===== src/rtl/coarse_peak_finder_pkg.sv =====
// Shared definitions for the coarse peak finder.
// Bin index width defaults to the SiFH-wide Nb value (8),
// so the scan always covers the same bin range as the histogram BRAM.
// Contents: default widths, FSM state enum, helper for the bin count N.
package coarse_peak_finder_pkg;

  localparam int NB_DEFAULT = 8;

  localparam int CNT_W_DEFAULT = 16;

  typedef enum logic [1:0] {
    IDLE,
    SCAN,
    DRAIN,
    DONE
  } state_e;

  // Number of histogram bins covered by one scan (N = 2^NB).
  function automatic int num_bins(input int nb);
    return 1 << nb;
  endfunction

endpackage


===== src/rtl/coarse_peak_finder_if.sv =====
// Histogram BRAM port bundle used by the coarse peak finder.
// master: the peak finder (drives read address/enable and clear writes).
// slave : the histogram BRAM (returns read data one cycle after rd_en).
// Signals: rd_en, rd_addr[NB], rd_data[CNT_W], wr_en, wr_addr[NB], wr_data[CNT_W].
interface coarse_peak_finder_if #(
  parameter int NB    = 8,
  parameter int CNT_W = 16
);
  logic             rd_en;
  logic [NB-1:0]    rd_addr;
  logic [CNT_W-1:0] rd_data;
  logic             wr_en;
  logic [NB-1:0]    wr_addr;
  logic [CNT_W-1:0] wr_data;

  modport master (
    output rd_en, rd_addr, wr_en, wr_addr, wr_data,
    input  rd_data
  );

  modport slave (
    input  rd_en, rd_addr, wr_en, wr_addr, wr_data,
    output rd_data
  );
endinterface


===== src/rtl/coarse_peak_finder_compare.sv =====
// peak_compare_reg: running maximum/index register for the peak scan.
// Ports: clk, res (sync, active-high), clr (sync clear to 0/0),
//   upd_en (a valid bin is presented), data/idx (bin count and index),
//   max_nxt/idx_nxt (value the register will hold after this edge).
// A strict greater-than compare means ties keep the earlier (lower) index.
module peak_compare_reg #(
  parameter int NB    = 8,
  parameter int CNT_W = 16
) (
  input  logic             clk,
  input  logic             res,
  input  logic             clr,
  input  logic             upd_en,
  input  logic [CNT_W-1:0] data,
  input  logic [NB-1:0]    idx,
  output logic [CNT_W-1:0] max_nxt,
  output logic [NB-1:0]    idx_nxt
);
  logic [CNT_W-1:0] max_q, max_d;
  logic [NB-1:0]    idx_q, idx_d;

  always_comb begin
    max_d = max_q;
    idx_d = idx_q;
    if (upd_en && (data > max_q)) begin
      max_d = data;
      idx_d = idx;
    end
  end

  // The top level latches the final result in the same cycle as the last
  // compare, so it needs the post-update value rather than the register.
  assign max_nxt = max_d;
  assign idx_nxt = idx_d;

  always_ff @(posedge clk) begin
    if (res || clr) begin
      max_q <= '0;
      idx_q <= '0;
    end else begin
      max_q <= max_d;
      idx_q <= idx_d;
    end
  end
endmodule


===== src/rtl/coarse_peak_finder.sv =====
// coarse_peak_finder: scans one pixel's coarse histogram (N = 2^NB bins)
// and reports the bin with the largest count, optionally zeroing each bin
// as it is read.
// Ports: clk, res (sync, active-high), start, clear_en (sampled with an
//   accepted start), bram (histogram BRAM master port), busy, peakCH,
//   peakCount, peakValid, peakDone (one-cycle result strobe).
// Timing from the accepting cycle C0: reads C1..CN, compares C2..C(N+1),
// peakDone in C(N+2), back in IDLE from C(N+3).
module coarse_peak_finder
  import coarse_peak_finder_pkg::*;
#(
  parameter int NB        = NB_DEFAULT,
  parameter int CNT_W     = CNT_W_DEFAULT,
  parameter int MIN_COUNT = 1
) (
  input  logic                  clk,
  input  logic                  res,
  input  logic                  start,
  input  logic                  clear_en,
  coarse_peak_finder_if.master  bram,
  output logic                  busy,
  output logic [NB-1:0]         peakCH,
  output logic [CNT_W-1:0]      peakCount,
  output logic                  peakValid,
  output logic                  peakDone
);
  localparam int            N         = num_bins(NB);
  localparam logic [NB-1:0] LAST_ADDR = NB'(N - 1);

  state_e           state_q, state_d;
  logic             rd_en_q, rd_en_d;
  logic [NB-1:0]    rd_addr_q, rd_addr_d;
  logic             clear_q, clear_d;
  logic             cmp_valid_q, cmp_valid_d;
  logic [NB-1:0]    cmp_addr_q, cmp_addr_d;
  logic             wr_en_q, wr_en_d;
  logic             busy_q, busy_d;
  logic [NB-1:0]    peak_ch_q, peak_ch_d;
  logic [CNT_W-1:0] peak_count_q, peak_count_d;
  logic             peak_valid_q, peak_valid_d;
  logic             peak_done_q, peak_done_d;
  logic             cmp_clr;
  logic [CNT_W-1:0] max_nxt;
  logic [NB-1:0]    idx_nxt;

  peak_compare_reg #(
    .NB    (NB),
    .CNT_W (CNT_W)
  ) u_cmp (
    .clk     (clk),
    .res     (res),
    .clr     (cmp_clr),
    .upd_en  (cmp_valid_q),
    .data    (bram.rd_data),
    .idx     (cmp_addr_q),
    .max_nxt (max_nxt),
    .idx_nxt (idx_nxt)
  );

  // Next-state logic. The compare stage trails the read stage by exactly
  // one cycle (BRAM latency), so the compare valid/address and the clear
  // write are simply the previous cycle's read enable/address.
  always_comb begin
    state_d      = state_q;
    rd_en_d      = 1'b0;
    rd_addr_d    = rd_addr_q;
    clear_d      = clear_q;
    cmp_valid_d  = rd_en_q;
    cmp_addr_d   = rd_en_q ? rd_addr_q : cmp_addr_q;
    wr_en_d      = rd_en_q & clear_q;
    peak_ch_d    = peak_ch_q;
    peak_count_d = peak_count_q;
    peak_valid_d = peak_valid_q;
    peak_done_d  = 1'b0;
    cmp_clr      = 1'b0;

    case (state_q)
      IDLE: begin
        if (start) begin
          state_d   = SCAN;
          rd_en_d   = 1'b1;
          rd_addr_d = '0;
          clear_d   = clear_en;
          cmp_clr   = 1'b1;
        end
      end
      SCAN: begin
        if (rd_addr_q == LAST_ADDR) begin
          state_d = DRAIN;
        end else begin
          rd_en_d   = 1'b1;
          rd_addr_d = rd_addr_q + 1'b1;
        end
      end
      DRAIN: begin
        // Last bin is being compared now; capture the post-compare result.
        state_d      = DONE;
        peak_ch_d    = idx_nxt;
        peak_count_d = max_nxt;
        peak_valid_d = (max_nxt >= CNT_W'(MIN_COUNT));
        peak_done_d  = 1'b1;
      end
      DONE: begin
        state_d = IDLE;
      end
      default: begin
        state_d = IDLE;
      end
    endcase

    busy_d = (state_d != IDLE);
  end

  // All state and outputs registered; reset returns everything to zero.
  always_ff @(posedge clk) begin
    if (res) begin
      state_q      <= IDLE;
      rd_en_q      <= 1'b0;
      rd_addr_q    <= '0;
      clear_q      <= 1'b0;
      cmp_valid_q  <= 1'b0;
      cmp_addr_q   <= '0;
      wr_en_q      <= 1'b0;
      busy_q       <= 1'b0;
      peak_ch_q    <= '0;
      peak_count_q <= '0;
      peak_valid_q <= 1'b0;
      peak_done_q  <= 1'b0;
    end else begin
      state_q      <= state_d;
      rd_en_q      <= rd_en_d;
      rd_addr_q    <= rd_addr_d;
      clear_q      <= clear_d;
      cmp_valid_q  <= cmp_valid_d;
      cmp_addr_q   <= cmp_addr_d;
      wr_en_q      <= wr_en_d;
      busy_q       <= busy_d;
      peak_ch_q    <= peak_ch_d;
      peak_count_q <= peak_count_d;
      peak_valid_q <= peak_valid_d;
      peak_done_q  <= peak_done_d;
    end
  end

  assign bram.rd_en   = rd_en_q;
  assign bram.rd_addr = rd_addr_q;
  assign bram.wr_en   = wr_en_q;
  assign bram.wr_addr = cmp_addr_q;
  assign bram.wr_data = '0;
  assign busy         = busy_q;
  assign peakCH       = peak_ch_q;
  assign peakCount    = peak_count_q;
  assign peakValid    = peak_valid_q;
  assign peakDone     = peak_done_q;
endmodule


===== src/flat_wrapper.sv =====
// flat-port wrapper written by rule: the top's interface ports become plain ports
module coarse_peak_finder_flat import coarse_peak_finder_pkg::*;
#(
  parameter int NB        = NB_DEFAULT,
  parameter int CNT_W     = CNT_W_DEFAULT,
  parameter int MIN_COUNT = 1
)
  (clk, res, start, clear_en, busy, peakCH, peakCount, peakValid, peakDone, bram_rd_en, bram_rd_addr, bram_wr_en, bram_wr_addr, bram_wr_data, bram_rd_data);
  coarse_peak_finder_if #(.NB(NB), .CNT_W(CNT_W)) bram_i ();
  input  logic clk;
  input  logic res;
  input  logic start;
  input  logic clear_en;
  output logic busy;
  output logic [NB-1:0] peakCH;
  output logic [CNT_W-1:0] peakCount;
  output logic peakValid;
  output logic peakDone;
  output wire logic [$bits(bram_i.rd_en)-1:0] bram_rd_en;
  output wire logic [$bits(bram_i.rd_addr)-1:0] bram_rd_addr;
  output wire logic [$bits(bram_i.wr_en)-1:0] bram_wr_en;
  output wire logic [$bits(bram_i.wr_addr)-1:0] bram_wr_addr;
  output wire logic [$bits(bram_i.wr_data)-1:0] bram_wr_data;
  input wire logic [$bits(bram_i.rd_data)-1:0] bram_rd_data;
  assign bram_rd_en = bram_i.rd_en;
  assign bram_rd_addr = bram_i.rd_addr;
  assign bram_wr_en = bram_i.wr_en;
  assign bram_wr_addr = bram_i.wr_addr;
  assign bram_wr_data = bram_i.wr_data;
  assign bram_i.rd_data = bram_rd_data;
  coarse_peak_finder #(.NB(NB), .CNT_W(CNT_W), .MIN_COUNT(MIN_COUNT)) u_core (.clk(clk), .res(res), .start(start), .clear_en(clear_en), .bram(bram_i), .busy(busy), .peakCH(peakCH), .peakCount(peakCount), .peakValid(peakValid), .peakDone(peakDone));
endmodule

===== config.mk =====
export PLATFORM = ihp-sg13g2
export DESIGN_NAME = coarse_peak_finder_flat
export DESIGN_NICKNAME = d
export VERILOG_FILES = /design/src/rtl/coarse_peak_finder_pkg.sv /design/src/rtl/coarse_peak_finder_if.sv /design/src/rtl/coarse_peak_finder_compare.sv /design/src/rtl/coarse_peak_finder.sv /design/src/flat_wrapper.sv
export SDC_FILE = /design/constraint.sdc
export NUM_CORES = 1
export LEC_CHECK = 0
export ABC_AREA = 0
export BUFFER_PORTS_ARGS = -buffer_cell sg13g2_buf_2
export CORE_MARGIN = 35
export CORE_UTILIZATION = 30
export CTS_CLUSTER_SIZE = 7
export DETAILED_ROUTE_END_ITERATION = 10
export PLACE_DENSITY = 0.54
export SLEW_MARGIN = 0
export SYNTH_ARGS = -nofsm -noshare
export SYNTH_HDL_FRONTEND = slang
export SYNTH_SLANG_ARGS = --single-unit
export TNS_END_PERCENT = 50

===== constraint.sdc =====
create_clock -name clk -period 3.5 [get_ports clk]
set_input_delay 0.525 -clock clk [delete_from_list [all_inputs] [get_ports clk]]
set_output_delay 0.525 -clock clk [all_outputs]
set_load 0.1 [all_outputs]

After elaboration in Yosys (flattened, before gate mapping)

Cells that the tools add are included.

Register bits after elaboration: 73
Output and inout bits: 61
Bits of input ports: 20

Add/subtract/negate cells: 1
Muxes and demuxes: 13
Reductions and logical operators: 7
Equality and inequality tests: 6
Bitwise logic cells: 1
$lt $le $gt $ge: 2

Operators with widths:

| kind                  | count |
|---|---|
| $mux W8               | 3 |
| $ge A16 B1 Y1 const B | 1 |
| $gt A16 B16 Y1        | 1 |
| $mux W16              | 1 |
| $pmux W8 S2           | 1 |
| $add A8 B1 Y8 const B | 1 |
| $eq A8 B8 Y1 const B  | 1 |
| $pmux W2 S4           | 1 |
| $eq A2 B2 Y1 const B  | 2 |
| $mux W1               | 4 |
| $mux W2               | 2 |
| $ne A2 B2 Y1 const B  | 2 |
| $reduce_bool A2 Y1    | 2 |
| $reduce_and A3 Y1     | 1 |
| $eq A2 B1 Y1 const B  | 1 |
| $logic_not A2 Y1      | 1 |
| $pmux W1 S2           | 1 |
| $reduce_and A2 Y1     | 1 |
| $and A1 B1 Y1         | 1 |
| $logic_and A1 B1 Y1   | 1 |
| $logic_or A1 B1 Y1    | 1 |

Depth between registers and ports, before layout

Gate-level depths: netlist of the first run.

Depth after elaboration: 4
Depth in mapped cells: 10
Mapped depth without buffers: 8

Cells and area by module

From an unflattened synthesis of the first run, not the netlist that was laid out.

Cells, all modules: 448
Area, all modules: 7438.9 µm²

Modules (own cells, without submodules):

| module             | sequential area each (µm²) | cells each | instances | area an instance (µm²) |
|---|---|---|---|---|
| coarse_peak_finder | 2400.5                     | 251        | 1         | 4167.6 |
| peak_compare_reg   | 1175.7                     | 197        | 1         | 3271.3 |

Worst setup path before layout of the first run

Ideal clock, no wire load.

Path type: input-to-reg
From: in bram_rd_data[6]
To: reg u_core.peak_ch_q[2], in the netlist u_core.peakCH[2]
Arrival: 1.578 ns
Library setup time: 0.139 ns
Required time: 3.361 ns
Cell stages on the path: 10
Setup slack: 1.783 ns
Path through: xnor2_1 > nand3_1 > nor4_2 > a221oi_1 > or2_1 > a21oi_2 > buf_8 > buf_16 > a21oi_1 > a221oi_1

Word-level cells in the longest chain between the ends: 3

Ends and longest elaborated chain:

| element              | RTL line                         | source |
|---|---|---|
| from (decl)          | flat_wrapper.sv:24               | `input wire logic [$bits(bram_i.rd_data)-1:0] bram_rd_data;` |
| $gt A16 B16 Y1       | coarse_peak_finder_compare.sv:25 | `if (upd_en && (data > max_q)) begin` |
| $logic_and A1 B1 Y1  | coarse_peak_finder_compare.sv:25 |  |
| $mux W8              | coarse_peak_finder_compare.sv:25 |  |
| to (signal assigned) | coarse_peak_finder.sv:138        | `peak_ch_q <= peak_ch_d;` |
| to (decl)            | coarse_peak_finder.sv:38         | `logic [NB-1:0] peak_ch_q, peak_ch_d;` |

Every way passes these cells.
A chain may end at the register's enable or synchronous reset.

Worst setup path after layout of the first run

From: in bram_rd_data[4]
To: reg u_core.peak_count_q[3], in the netlist u_core.peakCount[3]

Word-level cells in the longest chain between the ends: 3

Ends and longest elaborated chain:

| element              | RTL line                         | source |
|---|---|---|
| $gt A16 B16 Y1       | coarse_peak_finder_compare.sv:25 |  |
| $logic_and A1 B1 Y1  | coarse_peak_finder_compare.sv:25 |  |
| $mux W16             | coarse_peak_finder_compare.sv:25 |  |
| to (signal assigned) | coarse_peak_finder.sv:139        | `peak_count_q <= peak_count_d;` |
| to (decl)            | coarse_peak_finder.sv:39         | `logic [CNT_W-1:0] peak_count_q, peak_count_d;` |

Every way passes these cells.

==> flow_summary.yaml, run 1 <==
die:
  start_util_pct: 31.4
  core_area_um2: 22600
  die_x_um: 224
  die_y_um: 224
  die_area_um2: 50000
  boundaryPins: 81
  num_rows: 39
  n_tap_cell: 0
power_and_ir_drop:
  swShare_pct: 17.9
  power_density_nw_per_um2: 258
  clkPwrFrac_pct: 43.1
  finalPower_w: 0.00228
  seqPwrFrac_pct: 50.4
  internal_power_w: 0.00187
  leakage_nw: 896
  ir_drop_uv: 3650
  p_comb_share_pct: 6.5
  p_sw_w: 0.000409
placed_design:
  port_buffers: 64
  post-place-ws_ns: 1.09
  gp_congestion: 0.509
  dp_hpwl_um: 12700
critical_path:
  cpMaxStageDelayCell: "buf_1"
  critPathLaunchType: "input pin"
  worst-setup-path-type: "input pin to register"
  max_stage_delay_ns: 0.18
  crit_chain: "buf_2 > nand2b_1 > nand4_1 > nor4_2 > a221oi_1 > or2_1 > a21oi_2 > buf_1 > buf_1 > buf_1 > buf_1 > a21oi_1 > a221oi_1"
  required_ns: 3.66
  worst_path_most_repeated_cell: "buf_1"
  worstPathMaxFanout: 8
  worstSetupEndpointType: "register"
  cp_data_arrival_time_ns: 2.27
clocking:
  cts_buffer_depth: 2
  cts_tree: "done"
  path_clk_slew_ns: 0.03
  holdBufCountCts: 0
  insertion_delay_ns: 0.30
  cts_sinks: 73
  clockRootBuffer: "buf_8"
  post_cts_resized: 0
  cts-htree-levels: 4
  cts_setup_buffers: 0
  cts_inserted_buffers: 17
synthesis:
  yosysWarnings: 1
  synth_top_area_cell: "dfrbpq_1"
  synth_cells: 413
  synth_top_cell_area_share_pct: 50.5
  ys_ff_latch: 73
  syn_area_um2: 7080
  syn_area_per_cell_um2: 17.1
  synth_area_leaders: "dfrbpq_1, a221oi_1, nand2b_1"
  synth-seq-area-share_pct: 50.5
  ys_types: 32
timing:
  min_period_over_period_pct: 60.3
  max_freq_mhz: 474
  rsz0062_at_grt: "false"
  drv_fanout: 1
  final_hold_viol_count: 0
  worst_slew_pin_slew_ns: 0.286
  fin_setup_tns_ns: 0
  setup_viol: 0
  setup_slack_ns: 1.39
  min_period_ns: 2.11
  slew_viol_final: 0
  relSlewSlack_pct: 88.6
  skew_ns: 0.00620
drt:
  vias: 3253
  ant_nets: 0
  wl_um: 15600
  drt_iter0_drc: 161
  drc_errors: 0
  wl_per_cell_um: 26.9
  drt_first_pass_iters: 4
  vias_per_cell: 5.60
layout:
  drive_above_1_share_pct: 18.2
  syn_to_final_growth_pct: 24.7
  fin_util_pct: 39.1
  antennaDiodeCount: 0
  finalNetCount: 596
run_status:
  violations: "fanout limit"
  status: "complete, but fails checks"
global_routing:
  grt_use_total_pct: 4.21
  first_global_vias: 3469
  antenna_found_initial: 0
  grt_pass1_wl_um: 23900
  grt_overflow: 0
  grt_max_degree: 17
job:
  drv_cap: 0
hold_path:
  min_path_type: "register to register"
-- stage by stage --
stage	area, µm²	hold slack (ns)	cells
after floorplan	7710	0.255	500
after global placement	8040	0.265	557
after detailed placement	8040	0.264	557
after CTS	8820	0.273	581
after global routing	8820	0.287	581
final	8820	0.270	581
-- critical path, delay by kind of cell --
kind | cells | cell delay, ns
simple gates | 4 | 0.55
buf+inv | 5 | 0.74
compound gates | 4 | 0.44
-- cell usage in the layout, fill, tap and decap left out, types with 2 or more instances in the layout --
cell type / count
inv_1: 37
nand4_1: 4
o21ai_1: 11
buf_2: 64
and2_1: 5
nor2_1: 15
tielo: 16
a21oi_2: 16
a221oi_1: 50
nand2_1: 27
nand3b_1: 5
dfrbpq_1: 73
nor4_1: 5
buf_16: 16
nand2_2: 8
buf_1: 37
nor3_1: 4
nand3_1: 6
tiehi: 73
or2_1: 2
nor2b_1: 11
a21oi_1: 31
xnor2_1: 6
xor2_1: 3
nand2b_1: 50
-- flip-flops by register name, summed over array words and instances (netlist names), 2 cells and up --
| name | count |
|---|---|
| u_core.u_cmp.idx_q | 8 |
| u_core.u_cmp.max_q | 16 |
| u_core.bram.rd_addr | 8 |
| u_core.peakCount | 16 |
| u_core.bram.wr_addr | 8 |
| u_core.peakCH | 8 |
| u_core.state_q | 2 |
-- synth_stat cells --
cell / instances
nand3b_1: 5
nor4_1: 5
a21oi_2: 16
tiehi: 1
nand2_1: 27
nor4_2: 1
a21oi_1: 31
nor3_1: 4
dfrbpq_1: 73
nand3_1: 6
nand2_2: 8
inv_1: 30
buf_1: 34
xnor2_1: 6
or3_1: 1
nand2b_1: 50
and2_1: 5
o21ai_1: 11
and3_1: 1
nor2_1: 15
buf_16: 4
or2_1: 2
buf_4: 2
nor2b_1: 11
a21o_1: 1
buf_8: 2
a221oi_1: 50
xor2_1: 3
a22oi_1: 1
nand4_1: 4
tielo: 1
buf_2: 2
-- worst paths after layout --
| kind | startpoint | end | slack, ns | depth (start not counted) |
|---|---|---|---|---|
| min | u_core.clear_q$_SDFFE_PP0P_ | u_core.bram.wr_en$_SDFF_PP0_ | 0.27 | 1 |
| max | bram_rd_data[4] | u_core.peakCount[3]$_SDFFE_PP0P_ | 1.39 | 13 |
| max reg2reg | u_core.u_cmp.max_q[4]$_SDFF_PP0_ | u_core.peakCount[3]$_SDFFE_PP0P_ | 1.46 | 12 |
| min reg2reg | u_core.clear_q$_SDFFE_PP0P_ | u_core.bram.wr_en$_SDFF_PP0_ | 0.27 | 1 |
-- per-layer routing --
metal	track usage, %	routed length (µm)	vias up	share of wire (%)
Metal1	-	-	1743	-
Metal2	9.70	8160	1475	52
Metal3	7.34	7320	35	47
Metal4	0	137	0	0.88
Metal5	0	0	-	0
-- cells by family (layout without fill, tap and decap cells) --
family	count (synthesis)	count (layout)	synth area share (%)
other	2	89	0.205
buffers and inverters	74	155	9.69
and+or+nand+nor	145	145	18.5
AOI/OAI and AO/OA	110	110	19.3
DFF	73	73	50.5
xor gates and xnor gates	9	9	1.85
-- power groups by stage --
stage	combinational, W	sequential (W)	clock [W]
floorplan	0.000113	0.00117	0
global placement	0.000144	0.00116	0
detailed placement	0.000144	0.00116	0
CTS	0.000144	0.00115	0.00100
global route	0.000160	0.00115	0.00104
finish	0.000147	0.00115	0.000982
-- final cells by class --
type | instances | area [µm²]
inverter | 30 | 163
multi-input combinational | 264 | 2800
sequential | 73 | 3580
tie | 89 | 646
clock inverter | 7 | 38.1
timing repair buffer | 101 | 849
fill | 1447 | 13700
clock buffer | 17 | 749
(Power assumes the default switching activity.)
==> run 2: changes to the inputs <==
- clock period: 3.5 -> 2 ns (I/O delays scaled with it)
==> run 2 against run 1 <==
- the run still ends with fanout limit unresolved
- critical path depth down 3
- cell count rose by 0.52%
- via count is 0.89% lower
- sequential power up 75%
==> flow_summary.yaml, run 2 (synthesis results as in run 1) <==
timing:
  skew_ns: 0.00748
  drv_fanout: 1
  setup_slack_ns: 0.320
  fin_setup_tns_ns: 0
  slew_viol_final: 0
  final_hold_viol_count: 0
  relSlewSlack_pct: 88.6
  worst_slew_pin_slew_ns: 0.287
  rsz0062_at_grt: "false"
  max_freq_mhz: 595
  min_period_over_period_pct: 84.0
  setup_viol: 0
  min_period_ns: 1.68
global_routing:
  antenna_found_initial: 0
  grt_pass1_wl_um: 24300
  grt_use_total_pct: 4.29
  first_global_vias: 3464
  grt_overflow: 0
  grt_max_degree: 17
critical_path:
  timing.rr.start: "u_core.u_cmp.max_q[6]$_SDFF_PP0_"
  cpMaxStageDelayCell: "dfrbpq_1"
  worst_path_most_repeated_cell: "a221oi_1"
  r2r_slack_ns: 0.32
  max_stage_delay_ns: 0.22
  reg2reg_depth: 10
  worstSetupEndpointType: "register"
  worstPathMaxFanout: 7
  worst-setup-path-type: "register to register"
  reg2reg_to: "u_core.u_cmp.idx_q[0]$_SDFF_PP0_"
  required_ns: 2.15
  critPathLaunchType: "register"
  crit_chain: "xnor2_1 > nand3_1 > nor4_2 > a221oi_1 > or2_1 > a21oi_2 > buf_2 > buf_1 > nand2_2 > a221oi_1"
  cp_data_arrival_time_ns: 1.83
die:
  die_y_um: 224
  n_tap_cell: 0
  start_util_pct: 31.4
  die_x_um: 224
  boundaryPins: 81
  die_area_um2: 50000
  num_rows: 39
  core_area_um2: 22600
hold_path:
  min_path_type: "input pin to register"
  worst_hold_path.endpoint: "u_core.clear_q$_SDFFE_PP0P_"
  hold_start: "clear_en"
  hold_depth: 3
placed_design:
  gp_congestion: 0.512
  placed_cell_area_um2: 8070
  post-place-ws_ns: 0.190
  dp_hpwl_um: 12800
  port_buffers: 64
power_and_ir_drop:
  clkPwrFrac_pct: 43.1
  seqPwrFrac_pct: 50.3
  p_sw_w: 0.000722
  swShare_pct: 18.1
  internal_power_w: 0.00327
  p_comb_share_pct: 6.6
  power_density_nw_per_um2: 451
  ir_drop_uv: 7650
  leakage_nw: 897
layout:
  fillers: 1439
  drive_above_1_share_pct: 19.0
  syn_to_final_growth_pct: 25.1
  antennaDiodeCount: 0
  most-common-layout-cells: "dfrbpq_1, tiehi, buf_2"
  fin_area_um2: 8850
  finalNetCount: 599
drt:
  drt_iter0_drc: 141
  wl_metal3_um: 7380
  wl_metal4_um: 104
  drc_errors: 0
  metal2_length_um: 8430
  wl_per_cell_um: 27.2
  wl_um: 15900
  drt_first_pass_iters: 4
  vias: 3224
  vias_per_cell: 5.52
  ant_nets: 0
clocking:
  cts_setup_buffers: 0
  post_cts_resized: 0
  cts-htree-levels: 4
  insertion_delay_ns: 0.30
  cts_tree: "done"
  path_clk_slew_ns: 0.03
  cts_sinks: 73
  cts_inserted_buffers: 17
  cts_buffer_depth: 2
  clockRootBuffer: "buf_8"
  holdBufCountCts: 0
run_status:
  status: "complete, but fails checks"
  violations: "fanout limit"
job:
  drv_cap: 0
-- run 2: final cells by class --
class,instances,area (µm²),share of cell area (%)
clock inverters,7,38.1,0.430
inverters,30,163,1.84
multi-input cells,264,2800,31.6
repair buffers,104,880,9.94
flip-flops and latches,73,3580,40.4
tie cells,89,646,7.30
clock buffers,17,749,8.46
-- run 2: power groups by stage --
stage | clock network [W] | logic (W) | registers [W]
floorplan | 0 | 0.000198 | 0.00205
global placement | 0 | 0.000254 | 0.00203
detailed placement | 0 | 0.000255 | 0.00203
CTS | 0.00176 | 0.000256 | 0.00201
global route | 0.00182 | 0.000283 | 0.00201
finish | 0.00172 | 0.000262 | 0.00201
-- run 2: worst max-delay path by stage --
| stage | start | to | slack [ns] | cells past startpoint |
|---|---|---|---|---|
| 2_1_floorplan | u_core.bram.rd_addr[0]$_SDFFE_PP0P_ | u_core.bram.rd_addr[1]$_SDFFE_PP0P_ | 0.41 | 8 |
| 3_3_place_gp | bram_rd_data[6] | u_core.peakCount[12]$_SDFFE_PP0P_ | 0.21 | 11 |
| 3_5_place_dp | bram_rd_data[6] | u_core.u_cmp.idx_q[3]$_SDFF_PP0_ | 0.19 | 11 |
| 4_1_cts | u_core.u_cmp.max_q[6]$_SDFF_PP0_ | u_core.u_cmp.idx_q[0]$_SDFF_PP0_ | 0.30 | 10 |
| 5_1_grt | u_core.u_cmp.max_q[6]$_SDFF_PP0_ | u_core.peakCount[14]$_SDFFE_PP0P_ | 0.15 | 10 |
| 6_report | u_core.u_cmp.max_q[6]$_SDFF_PP0_ | u_core.u_cmp.idx_q[0]$_SDFF_PP0_ | 0.32 | 10 |
-- run 2: stage by stage --
stage                     util [%]  power [W]  hold WS [ns]  instances
after floorplan                  -    0.00224         0.255        500
after global placement        35.7    0.00228         0.265        560
after detailed placement      35.7    0.00228         0.267        560
after CTS                     39.2    0.00402         0.167        584
after global routing          39.2    0.00412         0.178        584
final                         39.2    0.00399         0.182        584
-- run 2: metal layers --
| layer | share of wire [%] | track usage [%] | vias to the layer above |
|---|---|---|---|
| Metal2 | 53 | 10.1 | 1443 |
| Metal4 | 0.65 | 0 | 0 |
| Metal5 | 0 | 0 | - |
| Metal3 | 46 | 7.34 | 34 |
| Metal1 | - | - | 1747 |
-- run 2: critical path: cells and delay by family (launching register included) --
kind                      cells  cell delay, ns
xor gates and xnor gates      1            0.11
DFF                           1            0.22
AOI/OAI and AO/OA             3            0.35
buffers and inverters         2            0.32
and+or+nand+nor               4            0.54
==> run 3: changes to the inputs <==
- clock period: 2 -> 1.7 ns (I/O delays scaled with it)
==> run 3 against run 2 <==
- the run still ends with fanout limit unresolved
- non-clock buffer count increased by 10
- highest routed layer is now Metal5
- clock power rose by 17%
- sequential cell count stayed put
- combinational power is 27% higher
- sequential power increased by 18%
- routed wire length is 2.4% higher
- critical path depth did not move
- register-to-register slack got worse by 0.18 ns
==> flow_summary.yaml, run 3 (synthesis results as in run 1) <==
timing:
  min_period_over_period_pct: 92.0
  relSlewSlack_pct: 88.4
  slew_viol_final: 0
  worst_slew_pin_slew_ns: 0.290
  fin_setup_tns_ns: 0
  max_freq_mhz: 640
  drv_fanout: 1
  whs_ns: 0.133
  rsz0062_at_grt: "false"
  skew_ns: 0.00517
  setup_viol: 0
  final_hold_viol_count: 0
  min_period_ns: 1.56
placed_design:
  dp_hpwl_um: 13100
  gp_congestion: 0.508
  dp.cells: 567
  port_buffers: 64
power_and_ir_drop:
  finalPower_w: 0.00472
  clkPwrFrac_pct: 42.8
  seqPwrFrac_pct: 50.1
  ir_drop_uv: 9580
  p_comb_share_pct: 7.1
  power_density_nw_per_um2: 519
  internal_power_w: 0.00387
  swShare_pct: 17.9
  leakage_nw: 890
  p_sw_w: 0.000846
drt:
  wl_um: 16300
  drc_errors: 0
  drt_first_pass_iters: 4
  wl_per_cell_um: 27.4
  vias: 3313
  ant_nets: 0
  vias_per_cell: 5.58
  drt_iter0_drc: 155
layout:
  fillers: 1438
  stdcell_count: 594
  most-common-layout-cells: "tiehi, buf_2, dfrbpq_1"
  multiInputGateArea_um2: 2810
  syn_to_final_growth_pct: 28.4
  fin_util_pct: 40.2
  finalNetCount: 609
  antennaDiodeCount: 0
  drive_above_1_share_pct: 21.7
  seqCellArea_um2: 3590
  layout_commonest_cell: "tiehi"
die:
  start_util_pct: 31.4
  boundaryPins: 81
  num_rows: 39
  die_x_um: 224
  die_area_um2: 50000
  core_area_um2: 22600
  die_y_um: 224
  n_tap_cell: 0
run_status:
  violations: "fanout limit"
  status: "complete, but fails checks"
clocking:
  cts-htree-levels: 4
  cts_sinks: 73
  cts_inserted_buffers: 17
  cts_buffer_depth: 2
  cts_tree: "done"
  path_clk_slew_ns: 0.03
  insertion_delay_ns: 0.30
  clockRootBuffer: "buf_8"
  holdBufCountCts: 0
critical_path:
  cp_data_arrival_time_ns: 1.72
  worstPathMaxFanout: 6
  worst-setup-path-type: "register to register"
  required_ns: 1.86
  worstSetupEndpointType: "register"
  critPathLaunchType: "register"
global_routing:
  grt_pass1_wl_um: 25100
  antenna_found_initial: 0
  grt_max_degree: 17
  grt_overflow: 0
  grt_use_total_pct: 4.42
  first_global_vias: 3639
hold_path:
  min_path_type: "input pin to register"
job:
  drv_cap: 0
==> run 3: cell types whose count changed in the layout (fill, tap and decap cells not counted), sizes merged <==
cell and change:
buf +10
==> run 3: area by class of cell <==
class                   count  share of cell area, %
flip-flops and latches     73                   39.5
tie cells                  89                   7.11
repair buffers            114                   12.0
clock buffers              17                   8.25
inverters                  30                   1.80
multi-input cells         264                   30.9
clock inverters             7                  0.419
==> run 3: routing by layer <==
layer	part of all wire, %	global-route usage, %	routed length, µm	vias to the layer above
Metal1	-	-	-	1765
Metal3	45	7.43	7380	41
Metal4	1.2	0	193	2
Metal5	0.11	0	18	-
Metal2	53	10.5	8700	1505
==> run 3: power groups by stage <==
| stage | Combinational [W] | Sequential (W) | Clock [W] |
|---|---|---|---|
| 2_1_floorplan | 0.000233 | 0.00241 | 0 |
| 3_3_place_gp | 0.000318 | 0.00238 | 0 |
| 3_5_place_dp | 0.000320 | 0.00238 | 0 |
| 4_1_cts | 0.000321 | 0.00236 | 0.00206 |
| 5_1_grt | 0.000362 | 0.00237 | 0.00214 |
| 6_report | 0.000334 | 0.00237 | 0.00202 |
==> run 3: worst paths after layout <==
kind	startpoint	end	slack (ns)	cells past startpoint
worst min register to register	u_core.clear_q$_SDFFE_PP0P_	u_core.bram.wr_en$_SDFF_PP0_	0.27	1
worst min-delay path	res	u_core.state_q[0]$_SDFF_PP0_	0.13	2
worst max-delay path	u_core.u_cmp.max_q[7]$_SDFF_PP0_	u_core.u_cmp.max_q[12]$_SDFF_PP0_	0.14	10
worst max register to register	u_core.u_cmp.max_q[7]$_SDFF_PP0_	u_core.u_cmp.max_q[12]$_SDFF_PP0_	0.14	10
==> run 3: worst max-delay path: stages, from the launching register on <==
cell and delay (ns):
dfrbpq_2 0.20, nand2b_1 0.09, nand4_1 0.17, buf_1 0.11, or3_1 0.15, o21ai_1 0.12, a21oi_2 0.10, buf_8 0.12
buf_2 0.10, nand2b_1 0.12, a221oi_1 0.15
==> run 3: through the flow <==
stage / instance area, µm² / setup slack (ns)
finish: 9080 / 0.136
global route: 9080 / 0.00432
CTS: 9000 / 0.0650
detailed placement: 8220 / -0.00966
global placement: 8220 / 0.0288
floorplan: 7710 / 0.105
==> run 3: repair_timing <==
action,in CTS,in global routing
gates resized for setup,0,14
hold endpoints to repair,0,0
setup buffers,0,3
setup endpoints to repair,0,43
